### src/rtl/alu_issue_ctrl.sv
// Issue-side controller for the SCM16 ALU: request handshake, fixed settle window, response capture.
// Optional ALU_FLAGS_EN adds registered rsp_zero_o / rsp_neg_o flags.
`timescale 1ns / 1ps

module alu_issue_ctrl #(
  parameter int unsigned SETTLE_CYCLES = 1,
  parameter int unsigned OPCODE_MAX    = 11,
  parameter int unsigned TAG_W         = 3
) (
  input  logic             clk_i,
  input  logic             rst_ni,
  input  logic             req_valid_i,
  output logic             req_ready_o,
  input  logic [3:0]       req_op_i,
  input  logic [15:0]      req_a_i,
  input  logic [15:0]      req_b_i,
  input  logic [TAG_W-1:0] req_tag_i,
  output logic [15:0]      alu_instruction_o,
  output logic [15:0]      alu_input_1_o,
  output logic [15:0]      alu_input_2_o,
  output logic             alu_enable_o,
  input  logic [15:0]      alu_output_i,
  output logic             rsp_valid_o,
  input  logic             rsp_ready_i,
  output logic [15:0]      rsp_data_o,
  output logic [TAG_W-1:0] rsp_tag_o,
  output logic             rsp_err_o,
`ifdef ALU_FLAGS_EN
  output logic             rsp_zero_o,
  output logic             rsp_neg_o,
`endif
  output logic             rsp_dz_o
);

  localparam logic [3:0] CntInit = 4'(SETTLE_CYCLES - 1);
  localparam logic [4:0] OpMax   = 5'(OPCODE_MAX);

  typedef enum logic [1:0] {StIdle, StDrive, StHold} state_e;

  state_e             state_q, state_d;
  logic [3:0]         cnt_q, cnt_d;
  logic [3:0]         op_q, op_d;
  logic [15:0]        a_q, a_d;
  logic [15:0]        b_q, b_d;
  logic [TAG_W-1:0]   tag_q, tag_d;
  logic [15:0]        data_q, data_d;
  logic               err_q, err_d;
  logic               dz_q, dz_d;
`ifdef ALU_FLAGS_EN
  logic               zero_q, zero_d;
  logic               neg_q, neg_d;
`endif

  always_comb begin
    state_d = state_q;
    cnt_d   = cnt_q;
    op_d    = op_q;
    a_d     = a_q;
    b_d     = b_q;
    tag_d   = tag_q;
    data_d  = data_q;
    err_d   = err_q;
    dz_d    = dz_q;
`ifdef ALU_FLAGS_EN
    zero_d  = zero_q;
    neg_d   = neg_q;
`endif
    unique case (state_q)
      StIdle: begin
        if (req_valid_i) begin
          op_d  = req_op_i;
          a_d   = req_a_i;
          b_d   = req_b_i;
          tag_d = req_tag_i;
          dz_d  = ((req_op_i == 4'd3) || (req_op_i == 4'd4)) && (req_b_i == 16'h0000);
          if ({1'b0, req_op_i} > OpMax) begin
            // Illegal opcode never touches the ALU; respond immediately with an error.
            state_d = StHold;
            data_d  = 16'h0000;
            err_d   = 1'b1;
`ifdef ALU_FLAGS_EN
            zero_d  = 1'b0;
            neg_d   = 1'b0;
`endif
          end else begin
            state_d = StDrive;
            cnt_d   = CntInit;
            err_d   = 1'b0;
          end
        end
      end
      StDrive: begin
        if (cnt_q != 4'd0) begin
          cnt_d = cnt_q - 4'd1;
        end else begin
          data_d  = alu_output_i;
`ifdef ALU_FLAGS_EN
          zero_d  = (alu_output_i == 16'h0000);
          neg_d   = alu_output_i[15];
`endif
          state_d = StHold;
        end
      end
      StHold: begin
        if (rsp_ready_i) state_d = StIdle;
      end
      default: state_d = StIdle;
    endcase
  end

  always_ff @(posedge clk_i or negedge rst_ni) begin
    if (!rst_ni) begin
      state_q <= StIdle;
      cnt_q   <= 4'd0;
      op_q    <= 4'd0;
      a_q     <= 16'h0000;
      b_q     <= 16'h0000;
      tag_q   <= '0;
      data_q  <= 16'h0000;
      err_q   <= 1'b0;
      dz_q    <= 1'b0;
`ifdef ALU_FLAGS_EN
      zero_q  <= 1'b0;
      neg_q   <= 1'b0;
`endif
    end else begin
      state_q <= state_d;
      cnt_q   <= cnt_d;
      op_q    <= op_d;
      a_q     <= a_d;
      b_q     <= b_d;
      tag_q   <= tag_d;
      data_q  <= data_d;
      err_q   <= err_d;
      dz_q    <= dz_d;
`ifdef ALU_FLAGS_EN
      zero_q  <= zero_d;
      neg_q   <= neg_d;
`endif
    end
  end

  // ALU ports are quiet (all zero) whenever the ALU is not being driven.
  always_comb begin
    req_ready_o       = (state_q == StIdle);
    rsp_valid_o       = (state_q == StHold);
    alu_enable_o      = (state_q == StDrive);
    alu_instruction_o = alu_enable_o ? {12'h000, op_q} : 16'h0000;
    alu_input_1_o     = alu_enable_o ? a_q : 16'h0000;
    alu_input_2_o     = alu_enable_o ? b_q : 16'h0000;
  end

  assign rsp_data_o = data_q;
  assign rsp_tag_o  = tag_q;
  assign rsp_err_o  = err_q;
  assign rsp_dz_o   = dz_q;
`ifdef ALU_FLAGS_EN
  assign rsp_zero_o = zero_q;
  assign rsp_neg_o  = neg_q;
`endif

endmodule

### config.mk
export PLATFORM = ihp-sg13g2
export DESIGN_NAME = alu_issue_ctrl
export DESIGN_NICKNAME = d
export VERILOG_FILES = /design/src/rtl/alu_issue_ctrl.sv
export SDC_FILE = /design/constraint.sdc
export NUM_CORES = 1
export LEC_CHECK = 0
export BUFFER_PORTS_ARGS = -buffer_cell sg13g2_buf_4
export CAP_MARGIN = 5
export CORE_ASPECT_RATIO = 1.4
export CORE_UTILIZATION = 49
export DETAILED_ROUTE_END_ITERATION = 6
export PLACE_DENSITY = 0.88
export SYNTH_ARGS = -nofsm -noshare
export SYNTH_HDL_FRONTEND = slang
export SYNTH_SLANG_ARGS = --single-unit
### constraint.sdc
create_clock -name clk_i -period 1.3 [get_ports clk_i]
set_input_delay 0.26 -clock clk_i [delete_from_list [all_inputs] [get_ports clk_i]]
set_output_delay 0.26 -clock clk_i [all_outputs]
set_load 0.1 [all_outputs]
# Yosys cells after proc, flatten, opt, wreduce, memory -nomap -nowiden
# Cells that the tools add are included.
# W data, S select, Z words.
[word_totals]
register_bits = 63
input_bits = 59
output_inout_bits = 72
wordCells = 48
[classes]
n_addsub = 1
magnitude_cmp = 1
eq_ne = 10
muxes = 17
reduce_logical = 10
[op_table]
columns = ["operator", "count"]
rows = [
  ["$mux W16", 5],
  ["$pmux W16 S2", 1],
  ["$logic_not A16 Y1", 1],
  ["$mux W4", 4],
  ["$mux W2", 4],
  ["$pmux W4 S2", 1],
  ["$reduce_and A4 Y1", 2],
  ["$ne A2 B1 Y1 const B", 3],
  ["$ne A2 B2 Y1 const B", 3],
  ["$pmux W2 S3", 1],
  ["$eq A4 B2 Y1 const B", 1],
  ["$eq A4 B3 Y1 const B", 1],
  ["$gt A4 B4 Y1 const B", 1],
  ["$reduce_bool A4 Y1", 1],
  ["$sub A4 B1 Y4 const B", 1],
  ["$reduce_and A3 Y1", 1],
  ["$eq A2 B1 Y1 const B", 1],
  ["$eq A2 B2 Y1 const B", 1],
  ["$logic_not A2 Y1", 1],
  ["$reduce_and A2 Y1", 1],
  ["$reduce_bool A2 Y1", 1],
  ["$logic_and A1 B1 Y1", 1],
  ["$logic_or A1 B1 Y1", 1],
  ["$mux W1", 1],
]

# Logic depth before layout (Yosys ltp)
# Gate-level depths: netlist (run 1).
[logic_depth]
ltp_word = 4
mapped_depth = 7
depth_no_buf = 5

# Worst setup path before layout (run 1)
# Ideal clock, no wire load.
[synth_timing]
kind = "flip-flop to output port"
from = "register state_q[1]"
to = "output port alu_input_2_o[10]"
t_arrival_ps = 1253
t_required_ps = 1040
slack_ps = -213
stages_incl_launch_ff = 5
path_buffers = 1
path_cell_list = "dfrbpq_1 -> nand2b_2 -> inv_4 -> buf_1 -> and2_1"
[synth_via]
elab_chain_cells = 2
[synth_rtl]
columns = ["element", "line", "source"]
rows = [
  ["from (decl)", "40", "state_e state_q, state_d;"],
  ["from (signal assigned)", "113", "state_q <= StIdle;"],
  ["from (signal assigned)", "127", "state_q <= state_d;"],
  ["$eq A2 B1 Y1", "147", "alu_enable_o = (state_q == StDrive);"],
  ["named net alu_enable_o", "21", "output logic alu_enable_o,"],
  ["$mux W16", "150", "alu_input_2_o = alu_enable_o ? b_q : 16'h0000;"],
  ["to (decl)", "20", "output logic [15:0] alu_input_2_o,"],
]
# The timed path passes the listed nets, and every way through them passes these cells.

# Worst setup path after layout (run 1)
[layout_timing]
from = "register state_q[1]"
to = "output port alu_input_2_o[14]"
[layout_via]
elab_chain_cells = 2
[layout_rtl]
columns = ["element", "line"]
rows = [
  ["$eq A2 B1 Y1", "147"],
  ["$mux W16", "150"],
]
# No other way between the ends.

==> results of run 1 <==
## per-layer routing
| metal | share of wire | GRT usage | vias up |
|---|---|---|---|
| Metal1 | - | - | 1162 |
| Metal2 | 0.57 | 0.240 | 1146 |
| Metal3 | 0.40 | 0.135 | 66 |
| Metal4 | 0.032 | 0 | 0 |
| Metal5 | 0 | 0 | - |
## critical path: cells and delay by family, from the launching register on
| kind | cells | cell delay [ps] |
|---|---|---|
| buffers and inverters | 4 | 330 |
| AND/OR/NAND/NOR | 2 | 270 |
| flip-flops | 1 | 180 |
## area by class of cell
cell class	count	area, sq um
multi-input combinational	150	1850
clock buffer	17	392
clock inverter	1	5.44
sequential	63	3090
tie	12	87.1
inverter	2	16.3
fill	346	2130
timing repair buffer	155	2560
## power groups by stage
stage | clock [mW] | sequential [mW] | combinational (mW)
final | 1.47 | 4.05 | 4.01
after global routing | 1.57 | 4.12 | 4.14
after CTS | 1.46 | 4.02 | 3.81
after detailed placement | 0 | 4.03 | 3.54
after global placement | 0 | 4.02 | 3.49
after floorplan | 0 | 4.82 | 1.76
## worst max-delay path by stage
stage / start / depth (start not counted) / endpoint
final: state_q[1] / 6 / alu_input_2_o[14]
after global routing: state_q[1] / 6 / alu_input_2_o[14]
after CTS: state_q[1] / 6 / alu_input_1_o[1]
after detailed placement: state_q[1] / 6 / alu_input_1_o[11]
after global placement: state_q[1] / 6 / alu_input_1_o[14]
after floorplan: state_q[1] / 4 / alu_input_2_o[10]
## stage by stage
stage,hold slack (ps),instances,utilization,setup TNS (ps)
final,122,400,0.790,-1280
after global routing,89.2,400,0.790,-3410
after CTS,105,395,0.766,-428
after detailed placement,303,374,0.691,0
after global placement,294,374,0.691,0
after floorplan,279,250,-,0
## state kept, by name (all words and copies together) (netlist names)
signal / flops
op_q: 4
a_q: 16
rsp_err_o: 1
b_q: 16
state_q: 2
rsp_data_o: 16
cnt_q: 4
rsp_tag_o: 3
rsp_dz_o: 1
## cells in the mapped netlist
| cell | number |
|---|---|
| a21o_1 | 18 |
| a21oi_1 | 1 |
| a22oi_1 | 2 |
| and2_1 | 56 |
| and3_1 | 1 |
| buf_1 | 16 |
| buf_2 | 4 |
| buf_8 | 3 |
| dfrbpq_1 | 63 |
| inv_1 | 1 |
| inv_4 | 1 |
| mux2_1 | 39 |
| nand2_1 | 3 |
| nand2_2 | 2 |
| nand2b_1 | 2 |
| nand2b_2 | 2 |
| nand3_1 | 7 |
| nand4_1 | 1 |
| nor2_1 | 3 |
| nor2_2 | 1 |
| nor2b_1 | 2 |
| nor4_1 | 4 |
| nor4_2 | 1 |
| o21ai_1 | 3 |
| or2_2 | 1 |
| or3_1 | 1 |
| tielo | 1 |
## cell families (layout without fill, tap and decap cells)
kind of cell,after synthesis,count (layout)
multiplexers,39,39
buffers and inverters,25,175
other,1,12
AO/OA/AOI/OAI,24,24
AND/OR/NAND/NOR,87,87
flip-flops,63,63
## repair_timing
action,in CTS,in global routing
gates cloned,0,0
pin swaps,7,0
resized for setup,43,21
setup endpoints to repair,37,36
setup buffers,3,5
endpoints found under the hold margin,0,0
==> reports/metrics.csv, run 1 <==
metric,value,unit
antenna_cells,0,
dr.pass1.iters,4,
worst_slew_pin_slew,241,ps
clkPwrFrac,0.154,
cpMaxStageDelayCell,dfrbpq_2,
start_util,0.509,
critical_path_required,1040,ps
antenna_found_initial,0,
wl_per_cell,34.5,microns
track_usage,0.0911,
grt_max_degree,17,
ff2ff_path_depth,7,
finClkSkew,2.91,ps
combPwrFrac,0.421,
nets,460,
max_freq,727,MHz
outcome,"complete, but fails checks",
cts_sinks,63,
cts_buffer_depth,2,
total_power,9.52,mW
p_seq_frac,0.425,
relSlewSlack,0.904,
power_density,1190,nW/um^2
drv_cap,0,
die_y,156,microns
dieArea,19000,sq um
grt-ovfl-total,0,
clk_pin_slew,30,ps
drt-total-wl,13.8,mm
p_leak,237,nW
syn_inst,239,
syn_area,5150,sq um
switching_share,0.349,
fin_ws,-75.5,ps
final_area,7990,sq um
final_cell_mix,"buf_4 (83), dfrbpq_1 (61), buf_8 (55)",
holdBufCountCts,0,
yosysWarnings,1,
synthTopCellsByArea,"dfrbpq_1 (60%), mux2_1 (14%), and2_1 (9.9%)",
critPathCaptureType,output pin,
synth-seq-cells,63,
synth_compound_area_frac,0.0556,
drc,0,
synth_cell_types,27,
ys_seq_area_frac,0.599,
route.metal3.wl,5.46,mm
synthSimpleGateAreaFrac,0.160,
portBuffers,118,
io_pins,131,
synth_xor_area_frac,0,
internal_power,6.20,mW
fp-row-count,31,
cts_tree,built,
initialDrtViolationCount,123,
die_x,122,microns
rsz0062_at_grt,yes,
finalCritPeriodShare,1.06,
worstHoldStart,req_a_i[12],
wl_metal4,446,microns
cpPeakStageDelay,180,ps
placed_area,6990,sq um
gp_congestion,0.556,
critPathMaxFanout,6,
path_cells,nand2b_2 -> inv_4 -> buf_2 -> buf_8 -> and2_2 -> buf_16,
rrSetupSlack,150,ps
maxSlewViolCount,0,
dp_hpwl,9.38,mm
drt-metal2-wl,7.88,mm
grt_pass1_wl,18.4,mm
tap_cells,0,
pre_cts_ws,104,ps
syn2layout_area_growth,55.1,%
violations,"max-fanout violations, negative setup slack",
via_per_inst,5.94,
num_vias,2374,
grt_pass1_vias,2408,
setup_viol_count_final,31,
ir_worst_vdd,10.3,mV
holdCritPathClass,in2reg,
hold_path_depth,2,
yosys-mux-area-fraction,0.137,
cts_buffers,17,
final_common_cell,buf_4,
core-area,10100,sq um
drive_gt1_frac,0.433,
clk_latency,330,ps
switchingPower,3.32,mW
hold_viol,0,
syn_area_per_cell,21.6,sq um
synth_comb_area_leader,simple AND/OR/NAND/NOR gates,
cp-start-kind,flip-flop,
h-tree-depth,4,
fin_crit,1380,ps
r2r_end,rsp_data_o[2],
yosysTopAreaCellShare,0.599,
whs_endpoint,a_q[12],
critPathKind,reg2out,
clock-root-buffer,buf_4,
worstReg2RegStart,state_q[1],
fanout_violations,1,
ant_nets,0,
critPathArrivalTime,1120,ps
synth_top_area_cell,dfrbpq_1,
Note: power is estimated with default switching activity, not from simulation.
==> run 2, diff against run 1 <==
--- a/config.mk
+++ b/config.mk
@@ -5,12 +5,14 @@
 export SDC_FILE = /design/constraint.sdc
 export NUM_CORES = 1
 export LEC_CHECK = 0
+export ABC_AREA = 1
 export BUFFER_PORTS_ARGS = -buffer_cell sg13g2_buf_4
 export CAP_MARGIN = 5
 export CORE_ASPECT_RATIO = 1.4
-export CORE_UTILIZATION = 49
+export CORE_UTILIZATION = 50
 export DETAILED_ROUTE_END_ITERATION = 6
 export PLACE_DENSITY = 0.88
+export SETUP_SLACK_MARGIN = 0.1
 export SYNTH_ARGS = -nofsm -noshare
 export SYNTH_HDL_FRONTEND = slang
 export SYNTH_SLANG_ARGS = --single-unit
==> run 2 against run 1 <==
  * The flow still finishes with violations (max-fanout violations, negative setup slack)
  * Count of clock-buffer cells in the layout increased by 14
  * Global-route usage increased by 0.19 points
  * Synthesized cell count increased by 28%
  * Design area increased by 10%
  * Wire length decreased by 0.11%
  * Hold slack got worse by 11 ps
==> reports/metrics.csv, run 2 <==
metric,value,unit,change
finalCritPeriodShare,1.02,,was 1.06
yosysTopAreaCellShare,0.564,,was 0.599
synth_top_area_cell,dfrbpq_1,,unchanged
cts_sinks,63,,unchanged
syn_area_per_cell,17.9,sq um,was 21.6 sq um
yosys-top-cells-count,"dfrbpq_1 (63), nor2b_1 (52), mux2_1 (27), nand2_1 (23), nor2_1 (21)",,"was dfrbpq_1 (63), and2_1 (56), mux2_1 (39), a21o_1 (18), buf_1 (16)"
grt-ovfl-total,0,,unchanged
routed.top_layer,Metal5,,was Metal4
cts_buffer_depth,2,,unchanged
dieArea,19600,sq um,was 19000 sq um
drv_cap,0,,unchanged
core-area,10600,sq um,was 10100 sq um
holdBufCountCts,0,,unchanged
fin_ws,-28.0,ps,was -75.5 ps
violations,"max-fanout violations, negative setup slack",,unchanged
final_common_cell,buf_4,,unchanged
cts_tree,built,,unchanged
critPathCaptureType,output pin,,unchanged
dr.pass1.iters,4,,unchanged
drt-metal2-wl,8.00,mm,was 7.88 mm
holdCritPathClass,in2reg,,unchanged
relSlewSlack,0.909,,was 0.904
power_density,1180,nW/um^2,was 1190 nW/um^2
worst_slew_pin_slew,228,ps,was 241 ps
route.metal3.wl,5.49,mm,was 5.46 mm
wl_per_cell,27.5,microns,was 34.5 microns
internal_power,6.78,mW,was 6.20 mW
critPathArrivalTime,1070,ps,was 1120 ps
clk_pin_slew,30,ps,about the same
via_per_inst,5.38,,was 5.94
num_vias,2693,,was 2374
p_seq_frac,0.384,,was 0.425
clock-root-buffer,buf_4,,unchanged
ant_nets,0,,unchanged
p_leak,219,nW,was 237 nW
final_cell_mix,"buf_4 (84), buf_8 (63), dfrbpq_1 (61)",,"was buf_4 (83), dfrbpq_1 (61), buf_8 (55)"
syn2layout_area_growth,61.2,%,was 55.1%
die_y,159,microns,was 156 microns
fanout_violations,1,,unchanged
placed_area,7540,sq um,was 6990 sq um
cp-start-kind,flip-flop,,unchanged
drive_gt1_frac,0.489,,was 0.433
syn_area,5480,sq um,was 5150 sq um
grt_pass1_wl,20.0,mm,was 18.4 mm
io_pins,131,,unchanged
combPwrFrac,0.459,,was 0.421
dp_hpwl,9.98,mm,was 9.38 mm
fp-row-count,32,,was 31
h-tree-depth,4,,unchanged
final_area,8830,sq um,was 7990 sq um
portBuffers,118,,unchanged
die_x,123,microns,was 122 microns
yosysWarnings,1,,unchanged
antenna_cells,0,,unchanged
drt-total-wl,13.8,mm,about the same
setup_viol_count_final,25,,was 31
fin_crit,1330,ps,was 1380 ps
finClkSkew,6.03,ps,was 2.91 ps
nets,547,,was 460
ys.flop_type,dfrbpq_1,,unchanged
gp_congestion,0.554,,was 0.556
cts_buffers,17,,unchanged
tap_cells,0,,unchanged
synth_cell_types,24,,was 27
switching_share,0.350,,was 0.349
hold_viol,0,,unchanged
pre_cts_ws,125,ps,was 104 ps
initialDrtViolationCount,170,,was 123
antenna_found_initial,0,,unchanged
outcome,"complete, but fails checks",,unchanged
synth-seq-cells,63,,unchanged
synthTopCellsByArea,"dfrbpq_1 (56%), mux2_1 (8.9%), nor2b_1 (8.6%)",,"was dfrbpq_1 (60%), mux2_1 (14%), and2_1 (9.9%)"
track_usage,0.0930,,was 0.0911
grt_pass1_vias,2853,,was 2408
ir_worst_vdd,14.5,mV,was 10.3 mV
rsz0062_at_grt,yes,,unchanged
clk_latency,330,ps,about the same
syn_inst,306,,was 239
clkPwrFrac,0.157,,was 0.154
synth_most_common_cell,dfrbpq_1,,unchanged
maxSlewViolCount,0,,unchanged
critical_path_required,1040,ps,about the same
critPathMaxFanout,7,,was 6
max_freq,753,MHz,was 727 MHz
grt_max_degree,17,,unchanged
drc,0,,unchanged
wl_metal4,264,microns,was 446 microns
start_util,0.515,,was 0.509
switchingPower,3.64,mW,was 3.32 mW
ys_seq_area_frac,0.564,,was 0.599
critPathKind,reg2out,,unchanged
run 2: cell count changes after synthesis, moves of 16 or more:
cell,change
nor2_1,+18
and2_1,-56
nor2b_1,+50
inv_1,+16
nand2_1,+20
a21o_1,-17
nand2_2,+17
run 2: repair_timing:
action | 4_1_cts | 5_1_grt
hold endpoints to repair | 0 | 0
endpoints found under the setup margin | 37 | 57
pin swaps | 2 | 2
gates resized for setup | 57 | 26
setup buffers | 11 | 10
run 2: path summary, 6_finish.rpt:
kind	end	cells past startpoint	from	slack [ps]
max	alu_input_1_o[4]	6	state_q[0]	-30
min in group asynchronous	rsp_data_o[13]	1	rst_ni	140
max reg2reg	rsp_data_o[9]	12	state_q[0]	30
min	op_q[1]	3	req_op_i[1]	110
max in group asynchronous	a_q[12]	3	rst_ni	790
min reg2reg	cnt_q[3]	2	cnt_q[3]	290
run 2: per-layer routing:
| metal | global-route usage | vias to the layer above |
|---|---|---|
| Metal1 | - | 1408 |
| Metal2 | 0.250 | 1233 |
| Metal3 | 0.136 | 50 |
| Metal4 | 0 | 2 |
| Metal5 | 0 | - |
run 2: cells by family after synthesis:
group / Yosys count / share of synthesized area
compound gates: 20 / 0.0348
xor+xnor: 2 / 0.00530
buf+inv: 47 / 0.0659
flops: 63 / 0.564
mux: 27 / 0.0895
other cells: 1 / 0.00133
simple gates: 146 / 0.240
run 2: metrics by stage:
step	std cells	total power [mW]	TNS, ps	hold slack [ps]	utilization
finish	501	10.4	-330	111	0.831
detailed placement	448	8.11	0	275	0.709
global route	501	10.8	-3520	90.2	0.831
global placement	448	8.03	0	258	0.709
floorplan	317	7.15	-7440	249	-
CTS	491	10.2	-335	102	0.810
run 2: final cells by class:
class	instances	area [sq um]
clock buffers	31	494
clock inverters	1	5.44
fillers	369	1800
inverters	18	105
multi-input cells	195	2220
flip-flops and latches	63	3090
tie cells	12	87.1
repair buffers	181	2830
run 2: critical path, cell delays in order, from the launching register on:
cell and delay, ps:
dfrbpq_2 190, inv_2 30, nor2_2 90, inv_4 70, buf_2 140, nor2b_2 90
buf_8 130
run 2: power groups by stage:
stage / sequential [mW] / combinational, mW / clock (mW)
after floorplan: 4.68 / 2.47 / 0
after global placement: 3.99 / 4.04 / 0
after detailed placement: 4.01 / 4.10 / 0
after CTS: 3.98 / 4.56 / 1.64
after global routing: 4.07 / 4.98 / 1.74
final: 4.00 / 4.79 / 1.63
==> run 3, diff against run 2 <==
--- a/config.mk
+++ b/config.mk
@@ -8,7 +8,6 @@
 export ABC_AREA = 1
 export BUFFER_PORTS_ARGS = -buffer_cell sg13g2_buf_4
 export CAP_MARGIN = 5
-export CORE_ASPECT_RATIO = 1.4
 export CORE_UTILIZATION = 50
 export DETAILED_ROUTE_END_ITERATION = 6
 export PLACE_DENSITY = 0.88
==> run 3 against run 2 <==
  * The flow still finishes with violations (max-fanout violations, negative setup slack)
  * Combinational power shrank 6.3%
  * Clock skew shrank 2.3 ps
  * Largest cell class unchanged
  * Wire length shrank 7.1%
  * Cell count shrank 2.4%
  * Clock power is essentially flat
  * Critical path depth grew 1
  * Largest power group unchanged
  * Register-to-register slack gained 170 ps
  * Sequential share of layout area grew 1.3 points
  * Worst setup slack gained 15 ps
  * Power shrank 3.1%
==> reports/metrics.csv, run 3 (synthesized netlist as in run 2, its figures left out) <==
metric,value,unit,change
fp-row-count,27,,was 32
syn2layout_area_growth,55.5,%,was 61.2%
setup_viol_count_final,5,,was 25
cp_num_buf_inv,5,,was 4
rsz0062_at_grt,yes,,unchanged
drive_gt1_frac,0.452,,was 0.489
tap_cells,0,,unchanged
ff2ff_path_depth,5,,was 12
use_metal4,0.00144,,was 0
critPathArrivalTime,1050,ps,was 1070 ps
finalCritPeriodShare,1.01,,was 1.02
gp_congestion,0.566,,was 0.554
violations,"max-fanout violations, negative setup slack",,unchanged
path_depth,7,,was 6
clk_latency,330,ps,about the same
critical_path_required,1040,ps,about the same
wl_per_cell,26.2,microns,was 27.5 microns
antenna_cells,0,,unchanged
critPathMaxFanout,8,,was 7
crit_family,buffers and inverters,,unchanged
grt_busiest_layer,Metal2,,unchanged
wl_metal4,168,microns,was 264 microns
h-tree-depth,4,,unchanged
route.metal3.wl,6.11,mm,was 5.49 mm
clk_pin_slew,30,ps,about the same
relSlewSlack,0.915,,was 0.909
final_common_cell,buf_4,,unchanged
fillers,405,,was 369
dieArea,19500,sq um,was 19600 sq um
drt-metal2-wl,6.52,mm,was 8.00 mm
grt_pass1_vias,2820,,was 2853
critPathCaptureType,output pin,,unchanged
cts_tree,built,,unchanged
portBuffers,118,,unchanged
initialDrtViolationCount,152,,was 170
outcome,"complete, but fails checks",,unchanged
nets,535,,was 547
drt-total-wl,12.8,mm,was 13.8 mm
num_vias,2552,,was 2693
grtUsagemetal2,0.226,,was 0.250
fin_ws,-12.7,ps,was -28.0 ps
grt_pass1_wl,19.7,mm,was 20.0 mm
max_freq,762,MHz,was 753 MHz
globalRoutemetal3Util,0.153,,was 0.136
holdCritPathClass,in2reg,,unchanged
cts_buffers,17,,unchanged
drc,0,,unchanged
finish.utilization,0.801,,was 0.831
start_util,0.515,,about the same
dp_hpwl,10.2,mm,was 9.98 mm
timing.hold.ws,112,ps,was 111 ps
dr.pass1.iters,4,,unchanged
drv_cap,0,,unchanged
placedCellCount,450,,was 448
track_usage,0.0930,,about the same
path_cells,inv_4 -> nor2_2 -> inv_4 -> buf_8 -> buf_16 -> nor2b_2 -> buf_8,,was inv_2 -> nor2_2 -> inv_4 -> buf_2 -> nor2b_2 -> buf_8
io_pins,131,,unchanged
core-area,10600,sq um,about the same
die_x,140,microns,was 123 microns
fin_crit,1310,ps,was 1330 ps
cp-start-kind,flip-flop,,unchanged
grt_max_degree,17,,unchanged
power_density,1190,nW/um^2,was 1180 nW/um^2
ir_worst_vdd,10.6,mV,was 14.5 mV
critPathKind,reg2out,,unchanged
grt-ovfl-total,0,,unchanged
final_cells,489,,was 501
setup_tns,-34.3,ps,was -330 ps
ant_nets,0,,unchanged
clock-root-buffer,buf_4,,unchanged
fanout_violations,1,,unchanged
cts_sinks,63,,unchanged
die_y,140,microns,was 159 microns
finClkSkew,3.73,ps,was 6.03 ps
cpMaxStageDelayCell,dfrbpq_2,,unchanged
cpPeakStageDelay,200,ps,was 190 ps
hold_path_depth,3,,unchanged
cts_buffer_depth,2,,unchanged
p_leak,229,nW,was 219 nW
worst_slew_pin_slew,213,ps,was 228 ps
final_cell_mix,"buf_4 (84), dfrbpq_1 (61), buf_8 (57)",,"was buf_4 (84), buf_8 (63), dfrbpq_1 (61)"
via_per_inst,5.22,,was 5.38
maxSlewViolCount,0,,unchanged
antenna_found_initial,0,,unchanged
hold_viol,0,,unchanged
run 3: area by class of cell:
| cell class | instances | area [sq um] | area share |
|---|---|---|---|
| clock buffers | 31 | 494 | 0.0580 |
| clock inverters | 1 | 5.44 | 0.000639 |
| inverters | 18 | 109 | 0.0128 |
| multi-input cells | 195 | 2170 | 0.254 |
| flip-flops and latches | 63 | 3090 | 0.363 |
| tie cells | 12 | 87.1 | 0.0102 |
| repair buffers | 169 | 2560 | 0.301 |
run 3: what timing repair did:
action,in CTS,in global routing
hold buffers,0,0
endpoints found under the setup margin,37,83
resized for setup,51,8
pin swaps,1,0
cloned,0,0
setup buffers,5,2
run 3: worst min-delay path, cell delays in order:
cell	delay, ps
buf_4	60
inv_1	40
a21oi_1	50
run 3: metrics by stage:
| stage | worst slack [ps] | cell area (sq um) | power (mW) |
|---|---|---|---|
| floorplan | -227 | 5840 | 7.15 |
| detailed placement | 78.9 | 7500 | 8.07 |
| CTS | -16.4 | 8460 | 10.1 |
| finish | -12.7 | 8510 | 10.1 |
| global placement | 86.5 | 7500 | 7.99 |
| global route | -79.3 | 8510 | 10.5 |
run 3: worst paths after layout:
path	startpoint	slack, ps	end
min in group asynchronous	rst_ni	140	rsp_dz_o
worst max-delay path	state_q[0]	-10	alu_input_2_o[2]
max in group asynchronous	rst_ni	730	rsp_data_o[7]
worst min register to register	cnt_q[3]	290	cnt_q[3]
worst max register to register	state_q[0]	200	a_q[13]
worst min-delay path	req_b_i[3]	110	b_q[3]
run 3: power by group:
| group | switching [mW] | total [mW] | internal [mW] |
|---|---|---|---|
| combinational | 2.66 | 4.49 | 1.82 |
| sequential | 0.290 | 3.99 | 3.70 |
| clock | 0.572 | 1.62 | 1.05 |
| total | 3.52 | 10.1 | 6.57 |
run 3: layer usage:
layer | vias up | part of all wire
Metal3 | 38 | 0.48
Metal4 | 0 | 0.013
Metal5 | - | 0
Metal1 | 1371 | -
Metal2 | 1143 | 0.51
